<file path="src/rtl/imem_arb_pkg.sv">
// rtl/imem_arb_pkg.sv - shared state encoding and default sizing for the instruction-memory arbiter
package imem_arb_pkg;

  typedef enum logic [1:0] {
    LOAD  = 2'd0,
    RUN   = 2'd1,
    PATCH = 2'd2
  } arb_state_e;

  localparam int DEF_ADDR_W    = 10;
  localparam int DEF_DATA_W    = 32;
  localparam int DEF_MAX_BURST = 16;
  localparam int DEF_RUN_MIN   = 4;

endpackage

</file>
<file path="src/rtl/imem_arbiter_if.sv">
// rtl/imem_arbiter_if.sv - fetch, loader and memory-side bundle between the arbiter and its neighbours
interface imem_arbiter_if
  import imem_arb_pkg::*;
#(
  parameter int ADDR_W = DEF_ADDR_W,
  parameter int DATA_W = DEF_DATA_W
) ();

  logic              fetch_req;
  logic [ADDR_W-1:0] fetch_addr;
  logic              fetch_valid;
  logic [DATA_W-1:0] fetch_rdata;
  logic              cpu_stall;

  logic              ld_valid;
  logic              ld_ready;
  logic [ADDR_W-1:0] ld_addr;
  logic [DATA_W-1:0] ld_data;
  logic              ld_done;

  logic              mem_en;
  logic              mem_we;
  logic [ADDR_W-1:0] mem_addr;
  logic [DATA_W-1:0] mem_wdata;
  logic [DATA_W-1:0] mem_rdata;

  // slave = arbiter; master = core, loader and memory array around it
  modport slave (
    input  fetch_req, fetch_addr, ld_valid, ld_addr, ld_data, ld_done, mem_rdata,
    output fetch_valid, fetch_rdata, cpu_stall, ld_ready,
           mem_en, mem_we, mem_addr, mem_wdata
  );

  modport master (
    output fetch_req, fetch_addr, ld_valid, ld_addr, ld_data, ld_done, mem_rdata,
    input  fetch_valid, fetch_rdata, cpu_stall, ld_ready,
           mem_en, mem_we, mem_addr, mem_wdata
  );

endinterface

</file>
<file path="src/rtl/imem_arb_stat_cnt.sv">
// rtl/imem_arb_stat_cnt.sv - saturating event counter used for stall statistics
module imem_arb_stat_cnt #(
  parameter int W = 32
) (
  input  logic         i_clk,
  input  logic         i_reset,
  input  logic         i_inc,
  output logic [W-1:0] o_count
);

  logic [W-1:0] r_count;

  always_ff @(posedge i_clk) begin
    if (i_reset) begin
      r_count <= '0;
    end else if (i_inc && (r_count != '1)) begin
      r_count <= r_count + W'(1);
    end
  end

  assign o_count = r_count;

endmodule

</file>
<file path="src/rtl/imem_arbiter.sv">
// rtl/imem_arbiter.sv - single-port imem arbiter: LOAD fill, RUN fetch, bounded PATCH bursts
// IMEM_ARB_STATS_EN builds the stall-cycle counter; otherwise o_stall_cycles is tied to 0.
module imem_arbiter
  import imem_arb_pkg::*;
#(
  parameter int ADDR_W    = DEF_ADDR_W,
  parameter int DATA_W    = DEF_DATA_W,
  parameter int MAX_BURST = DEF_MAX_BURST,
  parameter int RUN_MIN   = DEF_RUN_MIN
) (
  input  logic         i_clk,
  input  logic         i_reset,
  imem_arbiter_if.slave bus,
  output logic [31:0]  o_stall_cycles
);

  localparam int BW = $clog2(MAX_BURST + 1);
  localparam int RW = $clog2(RUN_MIN + 1);
  localparam logic [BW-1:0] BURST_ONE  = BW'(1);
  localparam logic [BW-1:0] BURST_LAST = BW'(MAX_BURST - 1);
  localparam logic [BW-1:0] BURST_MAX  = BW'(MAX_BURST);
  localparam logic [RW-1:0] RUN_ONE    = RW'(1);
  localparam logic [RW-1:0] RUN_SAT    = RW'(RUN_MIN);
  // A patch may start in the RUN_MIN-th RUN cycle, so RUN_MIN cycles always separate bursts
  localparam logic [RW-1:0] RUN_GO     = RW'(RUN_MIN - 1);

  arb_state_e        r_state;
  arb_state_e        w_next_state;
  logic [BW-1:0]     r_burst_cnt;
  logic [RW-1:0]     r_run_cnt;
  logic              r_fetch_valid;
  logic [DATA_W-1:0] r_rdata_hold;

  logic              w_cpu_stall;
  logic              w_ld_ready;
  logic              w_mem_en;
  logic              w_mem_we;
  logic [ADDR_W-1:0] w_mem_addr;
  logic [DATA_W-1:0] w_mem_wdata;
  logic              w_fetch_grant;

  always_ff @(posedge i_clk) begin
    if (i_reset) begin
      r_state <= LOAD;
    end else begin
      r_state <= w_next_state;
    end
  end

  always_comb begin
    w_next_state  = r_state;
    w_cpu_stall   = 1'b1;
    w_ld_ready    = 1'b0;
    w_mem_en      = 1'b0;
    w_mem_we      = 1'b0;
    w_mem_addr    = '0;
    w_mem_wdata   = '0;
    w_fetch_grant = 1'b0;
    case (r_state)
      LOAD: begin
        w_ld_ready = 1'b1;
        if (bus.ld_valid) begin
          w_mem_en    = 1'b1;
          w_mem_we    = 1'b1;
          w_mem_addr  = bus.ld_addr;
          w_mem_wdata = bus.ld_data;
        end
        if (bus.ld_done) w_next_state = RUN;
      end
      RUN: begin
        w_cpu_stall = 1'b0;
        if (bus.fetch_req) begin
          w_mem_en      = 1'b1;
          w_mem_addr    = bus.fetch_addr;
          w_fetch_grant = 1'b1;
        end
        if (bus.ld_valid && (r_run_cnt >= RUN_GO)) w_next_state = PATCH;
      end
      PATCH: begin
        w_ld_ready = 1'b1;
        if (bus.ld_valid) begin
          w_mem_en    = 1'b1;
          w_mem_we    = 1'b1;
          w_mem_addr  = bus.ld_addr;
          w_mem_wdata = bus.ld_data;
        end
        if (!bus.ld_valid || bus.ld_done || (r_burst_cnt == BURST_LAST)) w_next_state = RUN;
      end
      default: w_next_state = LOAD;
    endcase
    // reset must silence the memory port in the very cycle it is raised
    if (i_reset) begin
      w_cpu_stall   = 1'b1;
      w_ld_ready    = 1'b0;
      w_mem_en      = 1'b0;
      w_mem_we      = 1'b0;
      w_mem_addr    = '0;
      w_mem_wdata   = '0;
      w_fetch_grant = 1'b0;
    end
  end

  always_ff @(posedge i_clk) begin
    if (i_reset) begin
      r_burst_cnt   <= '0;
      r_run_cnt     <= '0;
      r_fetch_valid <= 1'b0;
      r_rdata_hold  <= '0;
    end else begin
      r_fetch_valid <= w_fetch_grant;
      if (r_fetch_valid) r_rdata_hold <= bus.mem_rdata;
      if (r_state != PATCH) begin
        r_burst_cnt <= '0;
      end else if (bus.ld_valid && (r_burst_cnt != BURST_MAX)) begin
        r_burst_cnt <= r_burst_cnt + BURST_ONE;
      end
      if (r_state != RUN) begin
        r_run_cnt <= '0;
      end else if (r_run_cnt != RUN_SAT) begin
        r_run_cnt <= r_run_cnt + RUN_ONE;
      end
    end
  end

  assign bus.cpu_stall   = w_cpu_stall;
  assign bus.ld_ready    = w_ld_ready;
  assign bus.mem_en      = w_mem_en;
  assign bus.mem_we      = w_mem_we;
  assign bus.mem_addr    = w_mem_addr;
  assign bus.mem_wdata   = w_mem_wdata;
  assign bus.fetch_valid = r_fetch_valid && !i_reset;
  assign bus.fetch_rdata = i_reset ? '0 : (r_fetch_valid ? bus.mem_rdata : r_rdata_hold);

`ifdef IMEM_ARB_STATS_EN
  logic [31:0] w_stall_cnt;

  imem_arb_stat_cnt #(.W(32)) u_stat_cnt (
    .i_clk   (i_clk),
    .i_reset (i_reset),
    .i_inc   (w_cpu_stall),
    .o_count (w_stall_cnt)
  );

  assign o_stall_cycles = i_reset ? 32'd0 : w_stall_cnt;
`else
  assign o_stall_cycles = 32'd0;
`endif

endmodule

</file>
<file path="src/flat_wrapper.sv">
// flat-port wrapper written by rule: the top's interface ports become plain ports
module imem_arbiter_flat import imem_arb_pkg::*;
#(
  parameter int ADDR_W    = DEF_ADDR_W,
  parameter int DATA_W    = DEF_DATA_W,
  parameter int MAX_BURST = DEF_MAX_BURST,
  parameter int RUN_MIN   = DEF_RUN_MIN
)
  (i_clk, i_reset, o_stall_cycles, bus_fetch_req, bus_fetch_addr, bus_ld_valid, bus_ld_addr, bus_ld_data, bus_ld_done, bus_mem_rdata, bus_fetch_valid, bus_fetch_rdata, bus_cpu_stall, bus_ld_ready, bus_mem_en, bus_mem_we, bus_mem_addr, bus_mem_wdata);
  imem_arbiter_if #(.ADDR_W(ADDR_W), .DATA_W(DATA_W)) bus_i ();
  input  logic i_clk;
  input  logic i_reset;
  output logic [31:0] o_stall_cycles;
  input wire logic [$bits(bus_i.fetch_req)-1:0] bus_fetch_req;
  input wire logic [$bits(bus_i.fetch_addr)-1:0] bus_fetch_addr;
  input wire logic [$bits(bus_i.ld_valid)-1:0] bus_ld_valid;
  input wire logic [$bits(bus_i.ld_addr)-1:0] bus_ld_addr;
  input wire logic [$bits(bus_i.ld_data)-1:0] bus_ld_data;
  input wire logic [$bits(bus_i.ld_done)-1:0] bus_ld_done;
  input wire logic [$bits(bus_i.mem_rdata)-1:0] bus_mem_rdata;
  output wire logic [$bits(bus_i.fetch_valid)-1:0] bus_fetch_valid;
  output wire logic [$bits(bus_i.fetch_rdata)-1:0] bus_fetch_rdata;
  output wire logic [$bits(bus_i.cpu_stall)-1:0] bus_cpu_stall;
  output wire logic [$bits(bus_i.ld_ready)-1:0] bus_ld_ready;
  output wire logic [$bits(bus_i.mem_en)-1:0] bus_mem_en;
  output wire logic [$bits(bus_i.mem_we)-1:0] bus_mem_we;
  output wire logic [$bits(bus_i.mem_addr)-1:0] bus_mem_addr;
  output wire logic [$bits(bus_i.mem_wdata)-1:0] bus_mem_wdata;
  assign bus_i.fetch_req = bus_fetch_req;
  assign bus_i.fetch_addr = bus_fetch_addr;
  assign bus_i.ld_valid = bus_ld_valid;
  assign bus_i.ld_addr = bus_ld_addr;
  assign bus_i.ld_data = bus_ld_data;
  assign bus_i.ld_done = bus_ld_done;
  assign bus_i.mem_rdata = bus_mem_rdata;
  assign bus_fetch_valid = bus_i.fetch_valid;
  assign bus_fetch_rdata = bus_i.fetch_rdata;
  assign bus_cpu_stall = bus_i.cpu_stall;
  assign bus_ld_ready = bus_i.ld_ready;
  assign bus_mem_en = bus_i.mem_en;
  assign bus_mem_we = bus_i.mem_we;
  assign bus_mem_addr = bus_i.mem_addr;
  assign bus_mem_wdata = bus_i.mem_wdata;
  imem_arbiter #(.ADDR_W(ADDR_W), .DATA_W(DATA_W), .MAX_BURST(MAX_BURST), .RUN_MIN(RUN_MIN)) u_core (.i_clk(i_clk), .i_reset(i_reset), .bus(bus_i), .o_stall_cycles(o_stall_cycles));
endmodule
</file>
<file path="config.mk">
export PLATFORM = ihp-sg13g2
export DESIGN_NAME = imem_arbiter_flat
export DESIGN_NICKNAME = d
export VERILOG_FILES = /design/src/rtl/imem_arb_pkg.sv /design/src/rtl/imem_arbiter_if.sv /design/src/rtl/imem_arb_stat_cnt.sv /design/src/rtl/imem_arbiter.sv /design/src/flat_wrapper.sv
export SDC_FILE = /design/constraint.sdc
export NUM_CORES = 1
export LEC_CHECK = 0
export ABC_CLOCK_PERIOD_IN_PS = 1000
export BUFFER_PORTS_ARGS = -buffer_cell sg13g2_buf_4
export CAP_MARGIN = 10
export CORE_MARGIN = 30
export CORE_UTILIZATION = 30
export DETAILED_ROUTE_END_ITERATION = 10
export MAX_ROUTING_LAYER = Metal4
export PLACE_DENSITY = 0.65
export SLEW_MARGIN = 0
export SYNTH_ARGS = -nofsm -noshare
export SYNTH_HDL_FRONTEND = slang
export SYNTH_SLANG_ARGS = --single-unit
export TNS_END_PERCENT = 100
</file>
<file path="constraint.sdc">
create_clock -name i_clk -period 1 [get_ports i_clk]
set_input_delay 0.1 -clock i_clk [delete_from_list [all_inputs] [get_ports i_clk]]
set_output_delay 0.1 -clock i_clk [all_outputs]
set_load 0.005 [all_outputs]
</file>
==> results by group, run 1 <==
Setup path
  – FF-to-FF End: u_core.r_rdata_hold[19]
  – Slowest CP cell: dfrbpq_1
  – Reg2Reg Launch Point: u_core.r_fetch_valid
  – CP Data Required Time: 0.90 ns
  – Most common cell type on the critical path: or2_1
  – Critical Path Max Stage Delay: 0.18 ns
  – Crit path kind: flop to primary output
  – Reg2Reg Depth: 8
  – Critical-path maximum fanout: 8
  – CP cell instances: nand2b_2 > or2_1 > or2_1 > buf_8 > o21ai_1 > buf_4
  – Startpoint Class: flop
  – CP arrival: 1.13 ns
  – R2R setup slack: 0.03 ns
  – Crit end category: primary output

Detailed routing
  – WL Metal2: 8.01 mm
  – Total routed wirelength: 17.6 mm
  – Vias: 2680
  – DR vias/cell: 4.52
  – ANT nets after route: 0
  – Wire length per cell: 29.7 µm
  – Metal4 wire length: 303 µm
  – DRC viols: 0
  – Drt first pass iters: 4
  – Routed wl Metal3: 9.27 mm
  – DR iter-0 viols: 90

Die
  – Die ar.: 32300 µm²
  – Initial core utilization: 0.308
  – Row count: 31
  – Io pins: 200
  – Die Wd: 180 µm
  – Tap Cells: 0
  – Core area: 13900 µm²
  – Die Ht: 180 µm

Clock tree
  – CTS sink cnt: 43
  – CTS tree: built
  – Cts bufs inserted: 9
  – H-tree levels: 3
  – CTS root buffer: buf_4
  – Clock slew at reported path FFs: 0.05 ns
  – Worst skew pair latency: 0.23 ns
  – # hold bufs at CTS: 0
  – Max Root-Sink Buffers: 2

Logic synthesis
  – Ys Warns: 1
  – Count leader, synth: nand2_1
  – FF+latch count, synth: 43
  – Part of the Yosys area used for sequential elements: 0.490
  – Synth area leader: dfrbpq_1
  – Post-synthesis cell area: 4300 µm²
  – Synth cell types: 25
  – Yosys top cell area share: 0.490
  – Synth top area cells: dfrbpq_1, nand2_1, a21oi_1, buf_1, and2_1
  – Top post-synthesis cells by count: nand2_1, dfrbpq_1, buf_1, a21oi_1
  – Syn_area_per_cell: 14.3 µm²
  – Top FF cell, synth: dfrbpq_1
  – Synth Instances: 301

Power
  – Max VDD drop: 7.33 mV
  – Pwr per Cell Area: 472 nW/µm²
  – P_leak: 417 nW

STA
  – Fmax: 815 MHz
  – Setup violators final: 72
  – Actual slew at the worst max-slew pin: 0.250 ns
  – RSZ-0062 raised after global routing: true
  – Final Hold Viols: 0
  – WHS: 0.0711 ns
  – Fin Clk Skew: 0.00619 ns
  – Ratio of final minimum period to clock period: 1.23
  – Final Max Slew Viols: 0
  – Slew margin rel.: 0.900
  – Final worst slack: -0.227 ns
  – Final min period: 1.23 ns
  – Max-fanout violation count: 0

Job
  – MaxCap Viol Count: 0

Finish
  – Layout Nets: 679
  – Diodes inserted: 0
  – Area delta synth->final: 111%
  – Fraction of layout cells with a size suffix above 1: 0.452
  – Layout Cells excl Fill: 593
  – Filler Cells Inserted: 680
  – Fin util: 0.649

Run status
  – Run status: complete, but fails checks
  – Failing checks: negative setup slack

Placement
  – Port buffer count: 167
  – Dpl cells: 526
  – Post-place setup slack: 0.0192 ns
  – Global placer's final weighted congestion: 0.837
  – DPL Wire Length: 13.6 mm

GRT
  – GRT overflow: 0
  – Initial antenna violation count: 0
  – Vias in the first global route: 3032
  – Overall Global Routing Usage: 0.100
  – First-pass GRT wire length: 24.4 mm
  – Largest net degree at the start of global routing: 9

Hold path
  – Number of stages on the worst hold path: 3
  – Hold WC Path Type: primary input to flop
  – Hold path endpoint: u_core.r_rdata_hold[21]
  – Hold path startpoint: bus_mem_rdata[21]
-- routing by layer --
| layer | share of wire | global-route usage | up-vias |
|---|---|---|---|
| Metal5 | 0 | - | - |
| Metal4 | 0.017 | 0 | 0 |
| Metal3 | 0.53 | 0.135 | 51 |
| Metal2 | 0.46 | 0.156 | 1175 |
| Metal1 | - | - | 1454 |
-- what timing repair did --
action                                 4_1_cts  5_1_grt
setup buffers                               64       25
pin swaps                                   42       38
endpoints found under the hold margin        0        0
resized for setup                          118       66
setup endpoints to repair                   77       92
-- sequential cells by signal, indices dropped and copies added, names as in the netlist --
signal / flops
u_core.r_burst_cnt: 5
u_core.r_fetch_valid: 1
u_core.r_rdata_hold: 32
u_core.r_run_cnt: 3
u_core.r_state: 2
-- final cells by class --
| cell class | instances | area (µm²) | share of cell area |
|---|---|---|---|
| clock inverters | 5 | 27.2 | 0.00301 |
| flip-flops and latches | 43 | 2110 | 0.233 |
| tie cells | 75 | 544 | 0.0601 |
| inverters | 14 | 76.2 | 0.00842 |
| clock buffers | 9 | 131 | 0.0144 |
| repair buffers | 255 | 4230 | 0.467 |
| multi-input cells | 192 | 1940 | 0.214 |
-- cell families after synthesis --
family	share of synthesized area
simple gates	0.273
buf+inv	0.111
compound gates	0.103
flops	0.490
xor+xnor	0.0203
other cells	0.00338
-- metrics by stage --
step                      power [mW]  instance area, µm²  setup TNS, ns
after floorplan                 2.73                4830              0
after global placement          3.17                7160              0
after detailed placement        3.18                7160              0
after CTS                       4.19                8700          -8.10
after global routing            4.45                9050         -14.89
final                           4.27                9050          -8.27
-- worst max-delay path: cells and delay by family (launching register included) --
family                 cells  cell delay [ns]
AO/OA/AOI/OAI              1             0.10
flip-flops                 1             0.18
AND/OR/NAND/NOR            3             0.38
buffers and inverters      2             0.22
-- power breakdown --
part | internal, mW | switching (mW) | total [mW]
Sequential | 2.41 | 0.0223 | 2.43
Clock | 0.346 | 0.393 | 0.738
Combinational | 0.715 | 0.386 | 1.10
-- worst max path at each step --
| stage | startpoint | endpoint | slack [ns] | depth (start not counted) |
|---|---|---|---|---|
| 2_1_floorplan | u_core.r_state[1] | bus_mem_addr[1] | 0.13 | 6 |
| 3_3_place_gp | u_core.r_state[1] | bus_mem_addr[3] | 0.04 | 6 |
| 3_5_place_dp | u_core.r_state[1] | bus_mem_addr[4] | 0.02 | 6 |
| 4_1_cts | u_core.r_state[1] | bus_mem_addr[4] | -0.25 | 6 |
| 5_1_grt | u_core.r_state[1] | bus_mem_addr[4] | -0.34 | 6 |
| 6_report | u_core.r_state[1] | bus_mem_addr[4] | -0.23 | 6 |
-- layout by cell type (no fill, tap or decap), drive strengths merged, types with 9 or more instances in the layout --
cell type / count
a21oi: 35
nand2b: 34
nand2: 47
dfrbpq: 43
nor2: 9
o21ai: 11
tiehi: 43
and2: 33
tielo: 32
inv: 19
buf: 264
Power figures use the tool's default switching activity.
==> run 2: changes to the inputs <==
--- a/config.mk
+++ b/config.mk
@@ -7,12 +7,13 @@
 export LEC_CHECK = 0
 export ABC_CLOCK_PERIOD_IN_PS = 1000
 export BUFFER_PORTS_ARGS = -buffer_cell sg13g2_buf_4
-export CAP_MARGIN = 10
 export CORE_MARGIN = 30
 export CORE_UTILIZATION = 30
 export DETAILED_ROUTE_END_ITERATION = 10
+export GPL_ROUTABILITY_DRIVEN = 0
 export MAX_ROUTING_LAYER = Metal4
 export PLACE_DENSITY = 0.65
+export RECOVER_POWER = 50
 export SLEW_MARGIN = 0
 export SYNTH_ARGS = -nofsm -noshare
 export SYNTH_HDL_FRONTEND = slang
==> results by group, run 2 (synthesized netlist as in run 1, its figures left out) <==
Run status
  – Run status: complete, but fails checks
  – Failing checks: negative setup slack

Setup path
  – Crit path kind: flop to primary output
  – CP arrival: 1.13 ns
  – Reg2Reg Depth: 8
  – Slowest CP cell: dfrbpq_1
  – Startpoint Class: flop
  – Crit end category: primary output
  – Critical-path maximum fanout: 8
  – Critical path depth in cells: 6
  – Delay-heaviest family, CP: simple AND/OR/NAND/NOR gates
  – CP cell instances: nand2b_2 > or2_1 > or2_1 > buf_8 > o21ai_1 > buf_4
  – Most common cell type on the critical path: or2_1
  – CP Data Required Time: 0.90 ns
  – Buf/Inv on CP: 2
  – Critical Path Max Stage Delay: 0.18 ns

Finish
  – Max reg flops: 32
  – Layout Nets: 679
  – Area delta synth->final: 109%
  – Largest Register: u_core.r_rdata_hold
  – Most common cell after layout, fill and taps aside: buf_4
  – Top Registers: u_core.r_rdata_hold x32, u_core.r_burst_cnt x5, u_core.r_run_cnt x3
  – Fin area: 8960 µm²
  – Fraction of layout cells with a size suffix above 1: 0.425
  – Diodes inserted: 0
  – Most frequent cells in the layout: buf_4, buf_8, buf_1
  – Layout Cells excl Fill: 593

STA
  – Ratio of final minimum period to clock period: 1.23
  – Actual slew at the worst max-slew pin: 0.226 ns
  – Final min period: 1.23 ns
  – Slew margin rel.: 0.910
  – Final worst slack: -0.227 ns
  – RSZ-0062 raised after global routing: true
  – Fin Clk Skew: 0.00591 ns
  – Final Max Slew Viols: 0
  – Final Hold Viols: 0
  – Fmax: 815 MHz
  – Setup violators final: 76
  – Max-fanout violation count: 0

Die
  – Core area: 13900 µm²
  – Die Ht: 180 µm
  – Die ar.: 32300 µm²
  – Io pins: 200
  – Initial core utilization: 0.308
  – Die Wd: 180 µm
  – Row count: 31
  – Tap Cells: 0

Hold path
  – Number of stages on the worst hold path: 3
  – Hold WC Path Type: primary input to flop

Clock tree
  – Cts bufs inserted: 9
  – Worst skew pair latency: 0.24 ns
  – Clock slew at reported path FFs: 0.05 ns
  – CTS sink cnt: 43
  – CTS root buffer: buf_4
  – Max Root-Sink Buffers: 2
  – H-tree levels: 3
  – CTS tree: built

GRT
  – Initial antenna violation count: 0
  – Largest net degree at the start of global routing: 9
  – GRT overflow: 0
  – Vias in the first global route: 3032
  – Overall Global Routing Usage: 0.100
  – First-pass GRT wire length: 24.4 mm

Placement
  – Placed Area: 7160 µm²
  – DPL Wire Length: 13.6 mm
  – Dpl cells: 526
  – Port buffer count: 167

Power
  – Pwr per Cell Area: 476 nW/µm²
  – P_leak: 420 nW
  – Max VDD drop: 7.35 mV

Detailed routing
  – DRC viols: 0
  – DR iter-0 viols: 82
  – ANT nets after route: 0
  – Vias: 2659
  – Total routed wirelength: 17.6 mm
  – DR vias/cell: 4.48
  – Wire length per cell: 29.7 µm
  – Drt first pass iters: 4

Job
  – MaxCap Viol Count: 0
-- run 2: cell types whose count changed in the layout (fill, tap and decap cells not counted) --
cell and delta:
buf_2 -1, a21oi_1 +12, buf_1 +2, dfrbpq_2 -1, buf_8 -1, nand2_2 -1
dfrbpq_1 +1, nand2_1 +1, a21oi_2 -12
-- run 2: repair_timing --
action | in CTS | in global routing
gates resized for setup | 118 | 66
pin swaps | 42 | 38
setup endpoints to repair | 77 | 92
hold buffers | 0 | 0
setup buffers | 64 | 25
-- run 2: area by class of cell --
class	instances	area (µm²)
timing repair buffer	255	4210
tie	75	544
inverter	14	76.2
multi-input combinational	192	1870
clock buffer	9	131
sequential	43	2110
fill	687	4980
clock inverter	5	27.2
-- run 2: worst paths after layout --
check,from,slack [ns],end
min reg2reg,u_core.r_run_cnt[0],0.31,u_core.r_run_cnt[0]
max reg2reg,u_core.r_fetch_valid,0,u_core.r_rdata_hold[19]
min,bus_mem_rdata[29],0.09,u_core.r_rdata_hold[29]
max,u_core.r_state[1],-0.23,bus_mem_addr[4]
-- run 2: routing by layer --
metal	up-vias	GRT usage	wire length, µm	share of wire
Metal1	1456	-	-	-
Metal2	1163	0.156	8190	0.47
Metal3	40	0.135	9260	0.53
Metal4	0	0	144	0.0082
Metal5	-	-	0	0
-- run 2: power breakdown --
part           total [mW]  internal (mW)  switching (mW)
registers            2.43           2.41          0.0215
clock network       0.744          0.346           0.399
logic                1.09          0.707           0.380
-- run 2: worst min-delay path, cell delays in order --
cell and delay, ns:
buf_4 0.06, nand2_1 0.04, a21oi_1 0.09
-- run 2: metrics by stage --
stage               power [mW]   util  TNS [ns]  setup WS (ns)  hold slack [ns]
global route              4.43  0.643    -16.70         -0.337           0.0733
CTS                       4.19  0.624     -8.10         -0.249           0.0430
global placement          3.17  0.513         0         0.0409            0.291
detailed placement        3.18  0.513         0         0.0192            0.300
finish                    4.26  0.643     -9.46         -0.227           0.0915
floorplan                 2.73      -         0          0.125            0.232
